[src/rtl/uart_tx_sched_pkg.sv]
// rtl/uart_tx_sched_pkg.sv - shared types and reset constants for the uart transmit scheduler
package uart_tx_sched_pkg;

    typedef enum logic [1:0] {
        TS_IDLE  = 2'd0,
        TS_XFER  = 2'd1,
        TS_DRAIN = 2'd2,
        TS_CFG   = 2'd3
    } ts_state_t;

    // 16-deep FIFO needs to represent 0..16 inclusive
    localparam int         UART_FIFO_COUNTER_W = 5;
    localparam logic [7:0] UART_LCR_RST        = 8'h83;
    localparam logic [7:0] UART_DL_RST         = 8'd27;

endpackage

[src/rtl/uart_rr_arb.sv]
// rtl/uart_rr_arb.sv - combinational round-robin picker, first request at or after ptr
module uart_rr_arb
    import uart_tx_sched_pkg::*;
#(
    parameter int N  = 4,
    parameter int PW = (N > 1) ? $clog2(N) : 1
) (
    input  logic [N-1:0]  req,
    input  logic [PW-1:0] ptr,
    output logic [N-1:0]  gnt,
    output logic          any
);

    logic [2*N-1:0] dbl;
    logic [2*N-1:0] back;
    logic [N-1:0]   rot;
    logic [N-1:0]   pick;

    // rotate so ptr sits at bit 0, isolate lowest set bit, rotate back
    always_comb begin
        dbl  = {req, req} >> ptr;
        rot  = dbl[N-1:0];
        pick = rot & (~rot + N'(1));
        back = {pick, pick} << ptr;
        gnt  = back[2*N-1:N];
        any  = |req;
    end

endmodule

[src/rtl/uart_tx_sched.sv]
// rtl/uart_tx_sched.sv - packet round-robin scheduler and drain-safe line config for the uart transmit FIFO
module uart_tx_sched
    import uart_tx_sched_pkg::*;
#(
    parameter int         N          = 4,
    parameter int         FIFO_DEPTH = 16,
    parameter int         CNT_W      = UART_FIFO_COUNTER_W,
    parameter int         DRAIN_CYC  = 2048,
    parameter logic [7:0] LCR_RST    = UART_LCR_RST,
    parameter logic [7:0] DL_RST     = UART_DL_RST
) (
    input  logic             clk,
    input  logic             rst,
    input  logic [N-1:0]     req_valid,
    input  logic [8*N-1:0]   req_data,
    input  logic [N-1:0]     req_last,
    output logic [N-1:0]     req_ready,
    output logic [N-1:0]     grant,
    input  logic             cfg_valid,
    input  logic [7:0]       cfg_lcr,
    input  logic [7:0]       cfg_dl,
    output logic             cfg_ready,
    output logic             cfg_done,
    output logic [7:0]       lcr,
    output logic [7:0]       dl,
    output logic [7:0]       tdr,
    output logic             tf_push,
    input  logic [CNT_W-1:0] tf_count,
    output logic             busy
);

    localparam int             PW         = (N > 1) ? $clog2(N) : 1;
    localparam int             DW         = $clog2(DRAIN_CYC + 1);
    localparam logic [DW-1:0]  DRAIN_LAST = DW'(DRAIN_CYC - 1);
    localparam logic [CNT_W:0] DEPTH_L    = (CNT_W + 1)'(FIFO_DEPTH);

    ts_state_t     state, state_d;
    logic [N-1:0]  grant_d;
    logic [PW-1:0] rr_ptr, rr_ptr_d;
    logic [DW-1:0] drain_cnt, drain_cnt_d;
    logic          load_cfg;
    logic          cfg_pend;
    logic [7:0]    sh_lcr, sh_dl;

    logic [N-1:0]  arb_gnt;
    logic          arb_any;
    logic [7:0]    own_data;
    logic          own_last;
    logic [PW-1:0] own_idx;
    logic [CNT_W:0] fill;
    logic          space_ok;
    logic          hs;
    logic          fifo_idle;

    uart_rr_arb #(.N(N), .PW(PW)) u_arb (
        .req (req_valid),
        .ptr (rr_ptr),
        .gnt (arb_gnt),
        .any (arb_any)
    );

    always_comb begin
        own_data = '0;
        own_last = 1'b0;
        own_idx  = '0;
        for (int i = 0; i < N; i++) begin
            if (grant[i]) begin
                own_data = req_data[8*i +: 8];
                own_last = req_last[i];
                own_idx  = PW'(i);
            end
        end
    end

    // tf_count lags our push by one cycle, so the in-flight push is added back
    assign fill      = {1'b0, tf_count} + {{CNT_W{1'b0}}, tf_push};
    assign space_ok  = fill < DEPTH_L;
    assign req_ready = (state == TS_XFER && space_ok) ? grant : '0;
    assign hs        = |(req_valid & req_ready);
    assign fifo_idle = (tf_count == '0) && !tf_push;
    assign cfg_ready = !cfg_pend;
    assign busy      = (state != TS_IDLE);

    always_ff @(posedge clk or posedge rst) begin
        if (rst) begin
            state <= TS_IDLE;
        end else begin
            state <= state_d;
        end
    end

    always_comb begin
        state_d     = state;
        grant_d     = grant;
        rr_ptr_d    = rr_ptr;
        drain_cnt_d = drain_cnt;
        load_cfg    = 1'b0;
        case (state)
            TS_IDLE: begin
                if (cfg_pend) begin
                    drain_cnt_d = '0;
                    state_d     = TS_DRAIN;
                end else if (arb_any) begin
                    grant_d = arb_gnt;
                    state_d = TS_XFER;
                end
            end
            TS_XFER: begin
                if (hs && own_last) begin
                    rr_ptr_d = (own_idx == PW'(N - 1)) ? '0 : own_idx + PW'(1);
                    grant_d  = '0;
                    state_d  = TS_IDLE;
                end
            end
            TS_DRAIN: begin
                // the hold-off only counts once the FIFO is empty and nothing is in flight
                if (fifo_idle) begin
                    if (drain_cnt == DRAIN_LAST) begin
                        drain_cnt_d = '0;
                        state_d     = TS_CFG;
                    end else begin
                        drain_cnt_d = drain_cnt + DW'(1);
                    end
                end else begin
                    drain_cnt_d = '0;
                end
            end
            TS_CFG: begin
                load_cfg = 1'b1;
                state_d  = TS_IDLE;
            end
            default: begin
                grant_d = '0;
                state_d = TS_IDLE;
            end
        endcase
    end

    always_ff @(posedge clk or posedge rst) begin
        if (rst) begin
            grant     <= '0;
            rr_ptr    <= '0;
            drain_cnt <= '0;
            tf_push   <= 1'b0;
            tdr       <= '0;
            cfg_done  <= 1'b0;
        end else begin
            grant     <= grant_d;
            rr_ptr    <= rr_ptr_d;
            drain_cnt <= drain_cnt_d;
            tf_push   <= hs;
            cfg_done  <= load_cfg;
            if (hs) begin
                tdr <= own_data;
            end
        end
    end

    always_ff @(posedge clk or posedge rst) begin
        if (rst) begin
            cfg_pend <= 1'b0;
            sh_lcr   <= LCR_RST;
            sh_dl    <= DL_RST;
            lcr      <= LCR_RST;
            dl       <= DL_RST;
        end else if (load_cfg) begin
            lcr      <= sh_lcr;
            dl       <= sh_dl;
            cfg_pend <= 1'b0;
        end else if (cfg_valid && !cfg_pend) begin
            sh_lcr   <= cfg_lcr;
            sh_dl    <= cfg_dl;
            cfg_pend <= 1'b1;
        end
    end

endmodule

[config.mk]
export PLATFORM = asap7
export DESIGN_NAME = uart_tx_sched
export DESIGN_NICKNAME = d
export VERILOG_FILES = /design/src/rtl/uart_tx_sched_pkg.sv /design/src/rtl/uart_rr_arb.sv /design/src/rtl/uart_tx_sched.sv
export SDC_FILE = /design/constraint.sdc
export NUM_CORES = 1
export LEC_CHECK = 0
export BUFFER_PORTS_ARGS = -buffer_cell BUFx3_ASAP7_75t_R
export CAP_MARGIN = 20
export CORE_AREA = 1 1 10.5 10.7
export CORNER = WC
export DETAILED_ROUTE_END_ITERATION = 8
export DIE_AREA = 0 0 11.5 11.7
export PLACE_DENSITY_LB_ADDON = 0.1
export SLEW_MARGIN = 20
export SYNTH_ARGS = -nofsm -noshare
export SYNTH_HDL_FRONTEND = slang
export SYNTH_SLANG_ARGS = --single-unit
[constraint.sdc]
# times in ps, capacitances in fF
create_clock -name clk -period 670 [get_ports clk]
set_clock_uncertainty 20 [all_clocks]
set_input_delay 67 -clock clk [delete_from_list [all_inputs] [get_ports clk]]
set_output_delay 67 -clock clk [all_outputs]
set_load 3 [all_outputs]
==> results of run 1 <==
[cells by family after synthesis]
| kind of cell | synth area share [%] |
|---|---|
| buf+inv | 7.265 |
| other cells | 0.09197 |
| simple gates | 19.25 |
| flops | 50.21 |
| compound gates | 21.83 |
| xor+xnor | 1.349 |
[flip-flops by register name, indices dropped and copies added (netlist names)]
name       flops
lcr            8
cfg_done       1
cfg_pend       1
drain_cnt     12
grant          4
sh_lcr         8
tdr            8
rr_ptr         2
sh_dl          8
tf_push        1
dl             8
state          2
[where the power goes]
| part | leakage [nW] | internal (mW) | switching (mW) |
|---|---|---|---|
| registers | 137 | 0.0573 | 0.00101 |
| clock network | 20.6 | 0.0185 | 0.0337 |
| logic | 600 | 0.0114 | 0.00804 |
[worst max-delay path: stages, from the launching register on]
cell and delay, ps:
DFFASRHQNx1 120, INVx1 68, AO22x1 60, OAI21x1 64, INVx4 41, NAND2x1 51
AO32x1 46, BUFx2 27
[repair_timing]
| item | 4_1_cts | 5_1_grt |
|---|---|---|
| resized for setup | 0 | 0 |
| hold buffers | 35 | 5 |
| hold endpoints to repair | 41 | 5 |
[routing by layer]
metal	vias up	routed length (um)	global-route usage [%]
M7	-	0	0
M6	0	0	0
M5	0	46	3.314
M4	52	116	3.145
M3	259	455	17.29
M2	1923	363	22.01
M1	1424	-	-
[layout by cell type (no fill, tap or decap), drive strengths merged, types with 3 or more instances in the layout]
| master | n |
|---|---|
| DFFASRHQN | 63 |
| OR2 | 14 |
| OA211 | 8 |
| TIEHI | 63 |
| AND2 | 15 |
| AO21 | 18 |
| XOR2 | 3 |
| NAND2 | 37 |
| NOR2 | 10 |
| AO22 | 3 |
| BUF | 154 |
| AND3 | 6 |
| AND4 | 5 |
| AO32 | 3 |
| OR4 | 3 |
| OAI21 | 5 |
| OA21 | 36 |
| AOI21 | 4 |
| OR3 | 7 |
| INV | 52 |
| AO222 | 8 |
| OR5 | 3 |
[final cells by class]
type / count / area (um^2)
tap: 70 / 2.041
clock inverter: 6 / 0.5395
timing repair buffer: 144 / 12.01
tie: 63 / 2.756
multi-input combinational: 196 / 20.18
inverter: 46 / 2.129
fill: 485 / 24.93
sequential: 63 / 23.88
clock buffer: 10 / 0.8311
[through the flow]
stage               instance area, um^2  hold WS (ps)  total power [mW]  util (%)
CTS                               64.01       0.01346            0.1309     71.67
finish                            64.37         5.782            0.1306     72.08
global placement                  60.08         66.69           0.07704     67.28
floorplan                         50.27         55.83           0.06899         -
global route                      64.37         5.451            0.1354     72.08
detailed placement                60.08         66.21           0.07718     67.28
[how the worst min path moves through the flow]
stage	startpoint	to	slack [ps]	depth (start not counted)
after floorplan	cfg_valid	cfg_pend	56	2
after global routing	rst	dl[2]	5	3
final	rst	dl[2]	6	3
after CTS	req_valid[1]	grant[2]	0.01	3
after global placement	drain_cnt[11]	drain_cnt[11]	67	1
after detailed placement	drain_cnt[11]	drain_cnt[11]	66	1
==> results.sh, run 1 <==
export IMPL_setup_tns_ps=0
export IMPL_vias_in_the_first_global_route=3475
export IMPL_drt_wl_total_um=981
export IMPL_synth_cells=322
export IMPL_grt_max_degree=38
export IMPL_synth_common_cells="63 x DFFASRHQNx1, 42 x INVx1, 37 x NAND2x1, 36 x OA21x2"
export IMPL_syn_area_per_cell_um2=0.1477
export IMPL_tightest_slew_ps=225.5
export IMPL_endpoint_kind="flip-flop"
export IMPL_syn2layout_area_growth_pct=35.35
export IMPL_clockBufferDepth=2
export IMPL_finished_layout_cells=598
export IMPL_area_of_the_core_um2=89.30
export IMPL_synth_seq_cells=63
export IMPL_number_of_warning_messages_in_the_yosys_log=1
export IMPL_dp_hpwl_um=730.9
export IMPL_io_pins=100
export IMPL_final_hold_viol_count=0
export IMPL_yosys_most_used_dff="DFFASRHQNx1"
export IMPL_buffers_on_ports=99
export IMPL_grt_remaining_overflow=0
export IMPL_worstSkewPairLatency_ps=94
export IMPL_critical_path_startpoint="grant[2]"
export IMPL_cts_reportedPaths_clkPinSlew_ps=63
export IMPL_drv_slew=0
export IMPL_post_synth_num_cell_types=34
export IMPL_cts_max_level=3
export IMPL_cts_tree="done"
export IMPL_drt_vias_per_instance=6.117
export IMPL_die_area_um2=134.6
export IMPL_detail_route_first_pass_iterations=3
export IMPL_critPathLaunchType="flip-flop"
export IMPL_tritoncts_num_buffers=9
export IMPL_max_capacitance_violation_count=0
export IMPL_chipHeight_um=11.70
export IMPL_wl_per_cell_um=1.640
export IMPL_post_synthesis_cell_type_with_the_largest_combined_area="DFFASRHQNx1"
export IMPL_drtIter0Drc=85
export IMPL_via_count=3658
export IMPL_synthesized_area_um2=47.56
export IMPL_start_util_pct=53.26
export IMPL_drc=0
export IMPL_timing_reg2reg_worst_path_depth=7
export IMPL_dp_cells=542
export IMPL_timing_rr_start="grant[2]"
export IMPL_crit_type="flip-flop to flip-flop"
export IMPL_post_route_min_period_ps=529.7
export IMPL_antennaDiodeCount=0
export IMPL_gp_congestion=0.5655
export IMPL_setup_viol=0
export IMPL_hold_path_class="input pin to async pin"
export IMPL_post_cts_setup_buffers=0
export IMPL_yosys_area_top_type_share_pct=50.21
export IMPL_netlist_top_cells_area="DFFASRHQNx1 50%, OA21x2 7.7%, NAND2x1 6.8%"
export IMPL_drive_above_1_share_pct=49.43
export IMPL_std_cell_rows=35
export IMPL_total_leakage_power_nw=757.8
export IMPL_synth_async_sr_flop_share_pct=100.0
export IMPL_ant_nets=0
export IMPL_fmaxAchievable_mhz=1888
export IMPL_gr_usage_all_layers_pct=9.244
export IMPL_outcome="finished, final reports clean"
export IMPL_finalNetCount=587
export IMPL_finalCritPeriodShare_pct=79.06
export IMPL_crit_fanout=12
export IMPL_max_slew_margin_pct=29.54
export IMPL_die_w_um=11.50
export IMPL_timing_critical_path_to="grant[0]"
export IMPL_cts_sinks=63
export IMPL_placement_setup_worst_slack_ps=174.2
export IMPL_power_density_mw_per_mm2=2029
export IMPL_vdd_drop_max_mv=0.9239
export IMPL_timing_final_ws_setup_ps=140.3
export IMPL_root_buffer="BUFx2"
export IMPL_r2r_slack_ps=140
export IMPL_rsz0062_at_grt="no"
export IMPL_critical_path_required_ps=714
export IMPL_seq_area_frac_synth_pct=50.21
export IMPL_r2r_end="grant[0]"
export IMPL_synth_most_common_cell="DFFASRHQNx1"
export IMPL_grt_pass1_wl_um=1633
export IMPL_cp_arrival_ps=574
(Power assumes the default switching activity.)
==> run 2: changes to the inputs <==
--- a/config.mk
+++ b/config.mk
@@ -7,10 +7,10 @@
 export LEC_CHECK = 0
 export BUFFER_PORTS_ARGS = -buffer_cell BUFx3_ASAP7_75t_R
 export CAP_MARGIN = 20
-export CORE_AREA = 1 1 10.5 10.7
+export CORE_AREA = 1 1 11 11.2
 export CORNER = WC
 export DETAILED_ROUTE_END_ITERATION = 8
-export DIE_AREA = 0 0 11.5 11.7
+export DIE_AREA = 0 0 12 12.2
 export PLACE_DENSITY_LB_ADDON = 0.1
 export SLEW_MARGIN = 20
 export SYNTH_ARGS = -nofsm -noshare
==> constraint.sdc (replaced) <==
# times in ps, capacitances in fF
create_clock -name clk -period 429 [get_ports clk]
set_clock_uncertainty 20 [all_clocks]
set_input_delay 42.9 -clock clk [delete_from_list [all_inputs] [get_ports clk]]
set_output_delay 42.9 -clock clk [all_outputs]
set_load 3 [all_outputs]
==> results.sh, run 2 (synthesis gave the netlist of run 1 again) <==
export IMPL_outcome="finished, violations left"
export IMPL_failed_checks="setup timing"
export IMPL_rsz0062_at_grt="yes"
export IMPL_gr_usage_all_layers_pct=8.733
export IMPL_die_area_um2=146.4
export IMPL_grt_remaining_overflow=0
export IMPL_io_pins=100
export IMPL_detail_route_wirelength_m2_um=407
export IMPL_grt_max_degree=45
export IMPL_top_register="drain_cnt"
export IMPL_routed_wl_m3_um=502
export IMPL_cts_max_level=3
export IMPL_power_density_mw_per_mm2=2955
export IMPL_ant_nets=0
export IMPL_crit_fanout=4
export IMPL_timing_final_ws_setup_ps=-6.171
export IMPL_endpoint_of_the_worst_hold_timing_path="cfg_pend"
export IMPL_layout_cells_most_common="BUFx3"
export IMPL_grt_pass1_wl_um=1691
export IMPL_crit_type="flip-flop to flip-flop"
export IMPL_drv_slew=0
export IMPL_drtIter0Drc=74
export IMPL_power_clock_fraction_pct=37.6
export IMPL_vdd_drop_max_mv=1.299
export IMPL_vias_in_the_first_global_route=3691
export IMPL_fillCellCount=541
export IMPL_wl_per_cell_um=1.654
export IMPL_gp_congestion=0.5600
export IMPL_share_seq_of_total_power_pct=45.9
export IMPL_dp_cells=563
export IMPL_root_buffer="BUFx2"
export IMPL_worstSkewPairLatency_ps=94
export IMPL_drt_wl_total_um=1052
export IMPL_max_slew_margin_pct=27.31
export IMPL_endpoint_kind="flip-flop"
export IMPL_sw_pwr_mw=0.06240
export IMPL_setup_viol=6
export IMPL_cp_arrival_ps=479
export IMPL_max_capacitance_violation_count=0
export IMPL_syn2layout_area_growth_pct=41.63
export IMPL_hold_path_cell_count=5
export IMPL_drc=0
export IMPL_cell_internal_pwr_mw=0.1358
export IMPL_finished_layout_cells=636
export IMPL_cts_tree="done"
export IMPL_antennaDiodeCount=0
export IMPL_final_hold_viol_count=0
export IMPL_critPathLaunchType="flip-flop"
export IMPL_design_area_um2=67.36
export IMPL_fin_hold_ws_ps=6.559
export IMPL_fmaxAchievable_mhz=2298
export IMPL_cts_sinks=63
export IMPL_hold_path_class="input pin to flip-flop"
export IMPL_r2r_slack_ps=-6
export IMPL_power_switching_share_pct=31.35
export IMPL_via_count=3879
export IMPL_tightest_slew_ps=232.6
export IMPL_largest_register_ffs=12
export IMPL_final_cell_mix="100 x BUFx3, 84 x BUFx2, 63 x DFFASRHQNx1, 63 x TIEHIx1, 41 x INVx1"
export IMPL_buffers_on_ports=99
export IMPL_clockBufferDepth=2
export IMPL_chipHeight_um=12.20
export IMPL_drive_above_1_share_pct=52.85
export IMPL_detailroute_wirelength_m4_um=101
export IMPL_timing_rr_start="state[1]"
export IMPL_power_share_combinational_pct=16.5
export IMPL_timing_reg2reg_worst_path_depth=6
export IMPL_detailed_place_area_um2=61.57
export IMPL_finalNetCount=623
export IMPL_start_util_pct=47.91
export IMPL_finalCritPeriodShare_pct=101.4
export IMPL_area_of_the_core_um2=99.26
export IMPL_r2r_end="drain_cnt[8]"
export IMPL_tritoncts_num_buffers=9
export IMPL_die_w_um=12
export IMPL_drt_vias_per_instance=6.099
export IMPL_worstHoldStart="cfg_valid"
export IMPL_placement_setup_worst_slack_ps=21.43
export IMPL_post_route_min_period_ps=435.2
export IMPL_detail_route_first_pass_iterations=4
export IMPL_total_leakage_power_nw=831.3
export IMPL_cts_reportedPaths_clkPinSlew_ps=47
export IMPL_std_cell_rows=37
export IMPL_critical_path_required_ps=473
export IMPL_dp_hpwl_um=750.1
[run 2: changes by cell type in the layout (fill, tap and decap cells not counted)]
cell     change
INVx4        -2
NAND2x1      -1
NAND2x2      +1
NOR2x1       -1
BUFx2       +31
INVx6        -1
NOR2x2       +1
BUFx6f       +4
BUFx3        +1
BUFx5        +1
[run 2: layout make-up]
class	count	area (um^2)	area share (%)
tie cells	63	2.756	4.091
inverters	46	2.129	3.160
clock inverters	3	0.2479	0.3680
flip-flops and latches	63	23.88	35.45
multi-input cells	196	20.30	30.13
repair buffers	180	14.99	22.25
clock buffers	11	0.9040	1.342
well taps	74	2.158	3.203
[run 2: metrics by stage]
stage | power [mW] | setup TNS [ps] | utilization, %
2_1_floorplan | 0.1074 | -143.9 | -
3_3_place_gp | 0.1201 | 0 | 62.03
3_5_place_dp | 0.1203 | 0 | 62.03
4_1_cts | 0.1985 | -36.13 | 67.07
5_1_grt | 0.2066 | -105.4 | 67.86
6_report | 0.1990 | -14.23 | 67.86
[run 2: how the worst max path moves through the flow]
stage	from	slack, ps	to
floorplan	cfg_pend	-28	drain_cnt[8]
global placement	state[1]	25	drain_cnt[6]
detailed placement	state[1]	21	drain_cnt[6]
CTS	state[1]	-7	drain_cnt[8]
global route	state[1]	-21	req_ready[2]
finish	state[1]	-6	drain_cnt[8]
[run 2: per-layer routing]
layer  share of wire [%]  GRT usage, %
M3                    48         17.05
M5                   3.8         2.923
M2                    39         20.46
M7                     0             0
M4                   9.6         2.539
M6                     0             0
[run 2: what timing repair did]
action | 4_1_cts | 5_1_grt
cloned | 0 | 0
setup endpoints to repair | 4 | 12
setup buffers | 3 | 1
hold buffers | 46 | 9
pin swaps | 1 | 1
endpoints found under the hold margin | 55 | 9
resized for setup | 6 | 1
[run 2: power by group through the flow]
stage | registers [mW] | logic [mW] | clock network [mW]
after floorplan | 0.0941 | 0.0133 | 0
after global placement | 0.0942 | 0.0259 | 0
after detailed placement | 0.0942 | 0.0261 | 0
after CTS | 0.0913 | 0.0314 | 0.0758
after global routing | 0.0914 | 0.0345 | 0.0807
final | 0.0913 | 0.0329 | 0.0749
[run 2: worst max-delay path: stages, from the launching register on]
cell         delay (ps)
DFFASRHQNx1         117
BUFx2                45
AND2x2               30
OR5x1                69
OR3x1                49
XOR2x2               49
AND2x2               28
==> run 3: changes to the inputs <==
==> constraint.sdc (replaced) <==
# times in ps, capacitances in fF
create_clock -name clk -period 429 [get_ports clk]
set_clock_uncertainty 20 [all_clocks]
set_input_delay 42.9 -clock clk [delete_from_list [all_inputs] [get_ports clk]]
set_output_delay 42.9 -clock clk [all_outputs]
set_load 0.5 [all_outputs]
==> results.sh, run 3 (synthesis gave the netlist of run 1 again) <==
export IMPL_outcome="finished, final reports clean"
export IMPL_post_route_min_period_ps=425.5
export IMPL_ant_nets=0
export IMPL_grt_max_degree=40
export IMPL_via_count=3952
export IMPL_cts_max_level=3
export IMPL_max_slew_margin_pct=37.62
export IMPL_grt_pass1_wl_um=1751
export IMPL_max_capacitance_violation_count=0
export IMPL_critical_path_required_ps=366
export IMPL_cts_tree="done"
export IMPL_fin_hold_ws_ps=8.896
export IMPL_gr_usage_all_layers_pct=9.163
export IMPL_r2r_slack_ps=12
export IMPL_drc=0
export IMPL_endpoint_kind="primary output"
export IMPL_antennaDiodeCount=0
export IMPL_fillCellCount=525
export IMPL_finalCritPeriodShare_pct=99.18
export IMPL_setup_viol=0
export IMPL_crit_fanout=5
export IMPL_setup_tns_ps=0
export IMPL_timing_reg2reg_worst_path_depth=7
export IMPL_syn2layout_area_growth_pct=43.56
export IMPL_root_buffer="BUFx2"
export IMPL_cts_sinks=63
export IMPL_top_register="drain_cnt"
export IMPL_power_density_mw_per_mm2=3258
export IMPL_final_core_util_pct=68.79
export IMPL_dp_hpwl_um=768.1
export IMPL_vias_in_the_first_global_route=3740
export IMPL_die_w_um=12
export IMPL_cell_internal_pwr_mw=0.1590
export IMPL_rsz0062_at_grt="yes"
export IMPL_start_util_pct=47.91
export IMPL_detailed_place_area_um2=61.63
export IMPL_drtIter0Drc=76
export IMPL_io_pins=100
export IMPL_timing_rr_start="state[1]"
export IMPL_cp_arrival_ps=363
export IMPL_std_cell_rows=37
export IMPL_power_clock_fraction_pct=43.8
export IMPL_r2r_end="sh_lcr[6]"
export IMPL_drt_vias_per_instance=6.099
export IMPL_grt_remaining_overflow=0
export IMPL_drv_slew=0
export IMPL_vdd_drop_max_mv=1.169
export IMPL_layout_cells_most_common="BUFx3"
export IMPL_power_switching_share_pct=28.15
export IMPL_design_area_um2=68.28
export IMPL_clockBufferDepth=2
export IMPL_placement_setup_worst_slack_ps=24.61
export IMPL_drive_above_1_share_pct=53.66
export IMPL_critPathLaunchType="flip-flop"
export IMPL_die_area_um2=146.4
export IMPL_sw_pwr_mw=0.06263
export IMPL_critical_path_startpoint="state[0]"
export IMPL_buffers_on_ports=99
export IMPL_timing_critical_path_to="req_ready[1]"
export IMPL_area_of_the_core_um2=99.26
export IMPL_wl_per_cell_um=1.671
export IMPL_tightest_slew_ps=199.6
export IMPL_chipHeight_um=12.20
export IMPL_gp_congestion=0.5398
export IMPL_total_leakage_power_nw=836.2
export IMPL_tritoncts_num_buffers=9
export IMPL_drt_wl_total_um=1083
export IMPL_final_cell_mix="102 x BUFx3, 97 x BUFx2, 63 x DFFASRHQNx1, 63 x TIEHIx1, 41 x INVx1"
export IMPL_timing_final_ws_setup_ps=3.500
export IMPL_finalNetCount=633
export IMPL_detail_route_first_pass_iterations=4
export IMPL_largest_register_ffs=12
export IMPL_power_share_combinational_pct=15.2
export IMPL_crit_type="flip-flop to primary output"
export IMPL_final_hold_viol_count=0
export IMPL_dp_cells=565
export IMPL_power_mw=0.2225
export IMPL_worstSkewPairLatency_ps=95
export IMPL_fmaxAchievable_mhz=2350
export IMPL_share_seq_of_total_power_pct=41.0
export IMPL_finished_layout_cells=648
export IMPL_hold_path_class="input pin to flip-flop"
export IMPL_cts_reportedPaths_clkPinSlew_ps=49
[run 3: changes by cell type in the layout (fill, tap and decap cells not counted), moves of 2 or more]
cell | before | now
BUFx3 | 100 | 102
BUFx10 | 0 | 3
BUFx6f | 5 | 1
BUFx2 | 84 | 97
[run 3: routing by layer]
layer / global-route usage [%] / part of all wire, % / up-vias / wire length (um)
M6: 0 / 0 / 0 / 0
M1: - / - / 1516 / -
M2: 22.40 / 40 / 2127 / 430
M4: 3.154 / 12 / 45 / 125
M5: 3.148 / 3.4 / 0 / 37
M3: 16.67 / 45 / 264 / 489
M7: 0 / 0 / - / 0
[run 3: worst min path at each step]
stage / start / endpoint / slack, ps / cells past startpoint
2_1_floorplan: cfg_valid / cfg_pend / 32 / 2
3_3_place_gp: cfg_valid / cfg_pend / 59 / 3
3_5_place_dp: cfg_valid / cfg_pend / 60 / 3
4_1_cts: cfg_lcr[5] / sh_lcr[5] / 0.1 / 4
5_1_grt: tf_count[4] / tf_push / 5 / 5
6_report: tf_count[3] / state[0] / 9 / 5
[run 3: what timing repair did]
item / CTS / global route
setup endpoints to repair: 4 / 7
resized for setup: 0 / 2
hold buffers: 50 / 12
endpoints found under the hold margin: 58 / 12
pin swaps: 3 / 4
setup buffers: 2 / 3
[run 3: critical path, stage by stage (launching register included)]
cell         delay (ps)
DFFASRHQNx1         104
OR2x2                43
AOI211x1             50
AND2x2               47
BUFx3                24
[run 3: power groups by stage]
| stage | clock, mW | combinational [mW] | sequential, mW |
|---|---|---|---|
| 2_1_floorplan | 0 | 0.0132 | 0.0941 |
| 3_3_place_gp | 0 | 0.0262 | 0.0942 |
| 3_5_place_dp | 0 | 0.0262 | 0.0942 |
| 4_1_cts | 0.0987 | 0.0320 | 0.0913 |
| 5_1_grt | 0.103 | 0.0355 | 0.0913 |
| 6_report | 0.0974 | 0.0338 | 0.0913 |
[run 3: cell type report]
| cell class | count | area [um^2] | area share, % |
|---|---|---|---|
| flip-flops and latches | 63 | 23.88 | 34.98 |
| multi-input cells | 196 | 20.24 | 29.64 |
| repair buffers | 190 | 15.45 | 22.64 |
| tie cells | 63 | 2.756 | 4.036 |
| well taps | 74 | 2.158 | 3.160 |
| inverters | 46 | 2.129 | 3.118 |
| clock buffers | 15 | 1.589 | 2.328 |
| clock inverters | 1 | 0.07290 | 0.1068 |
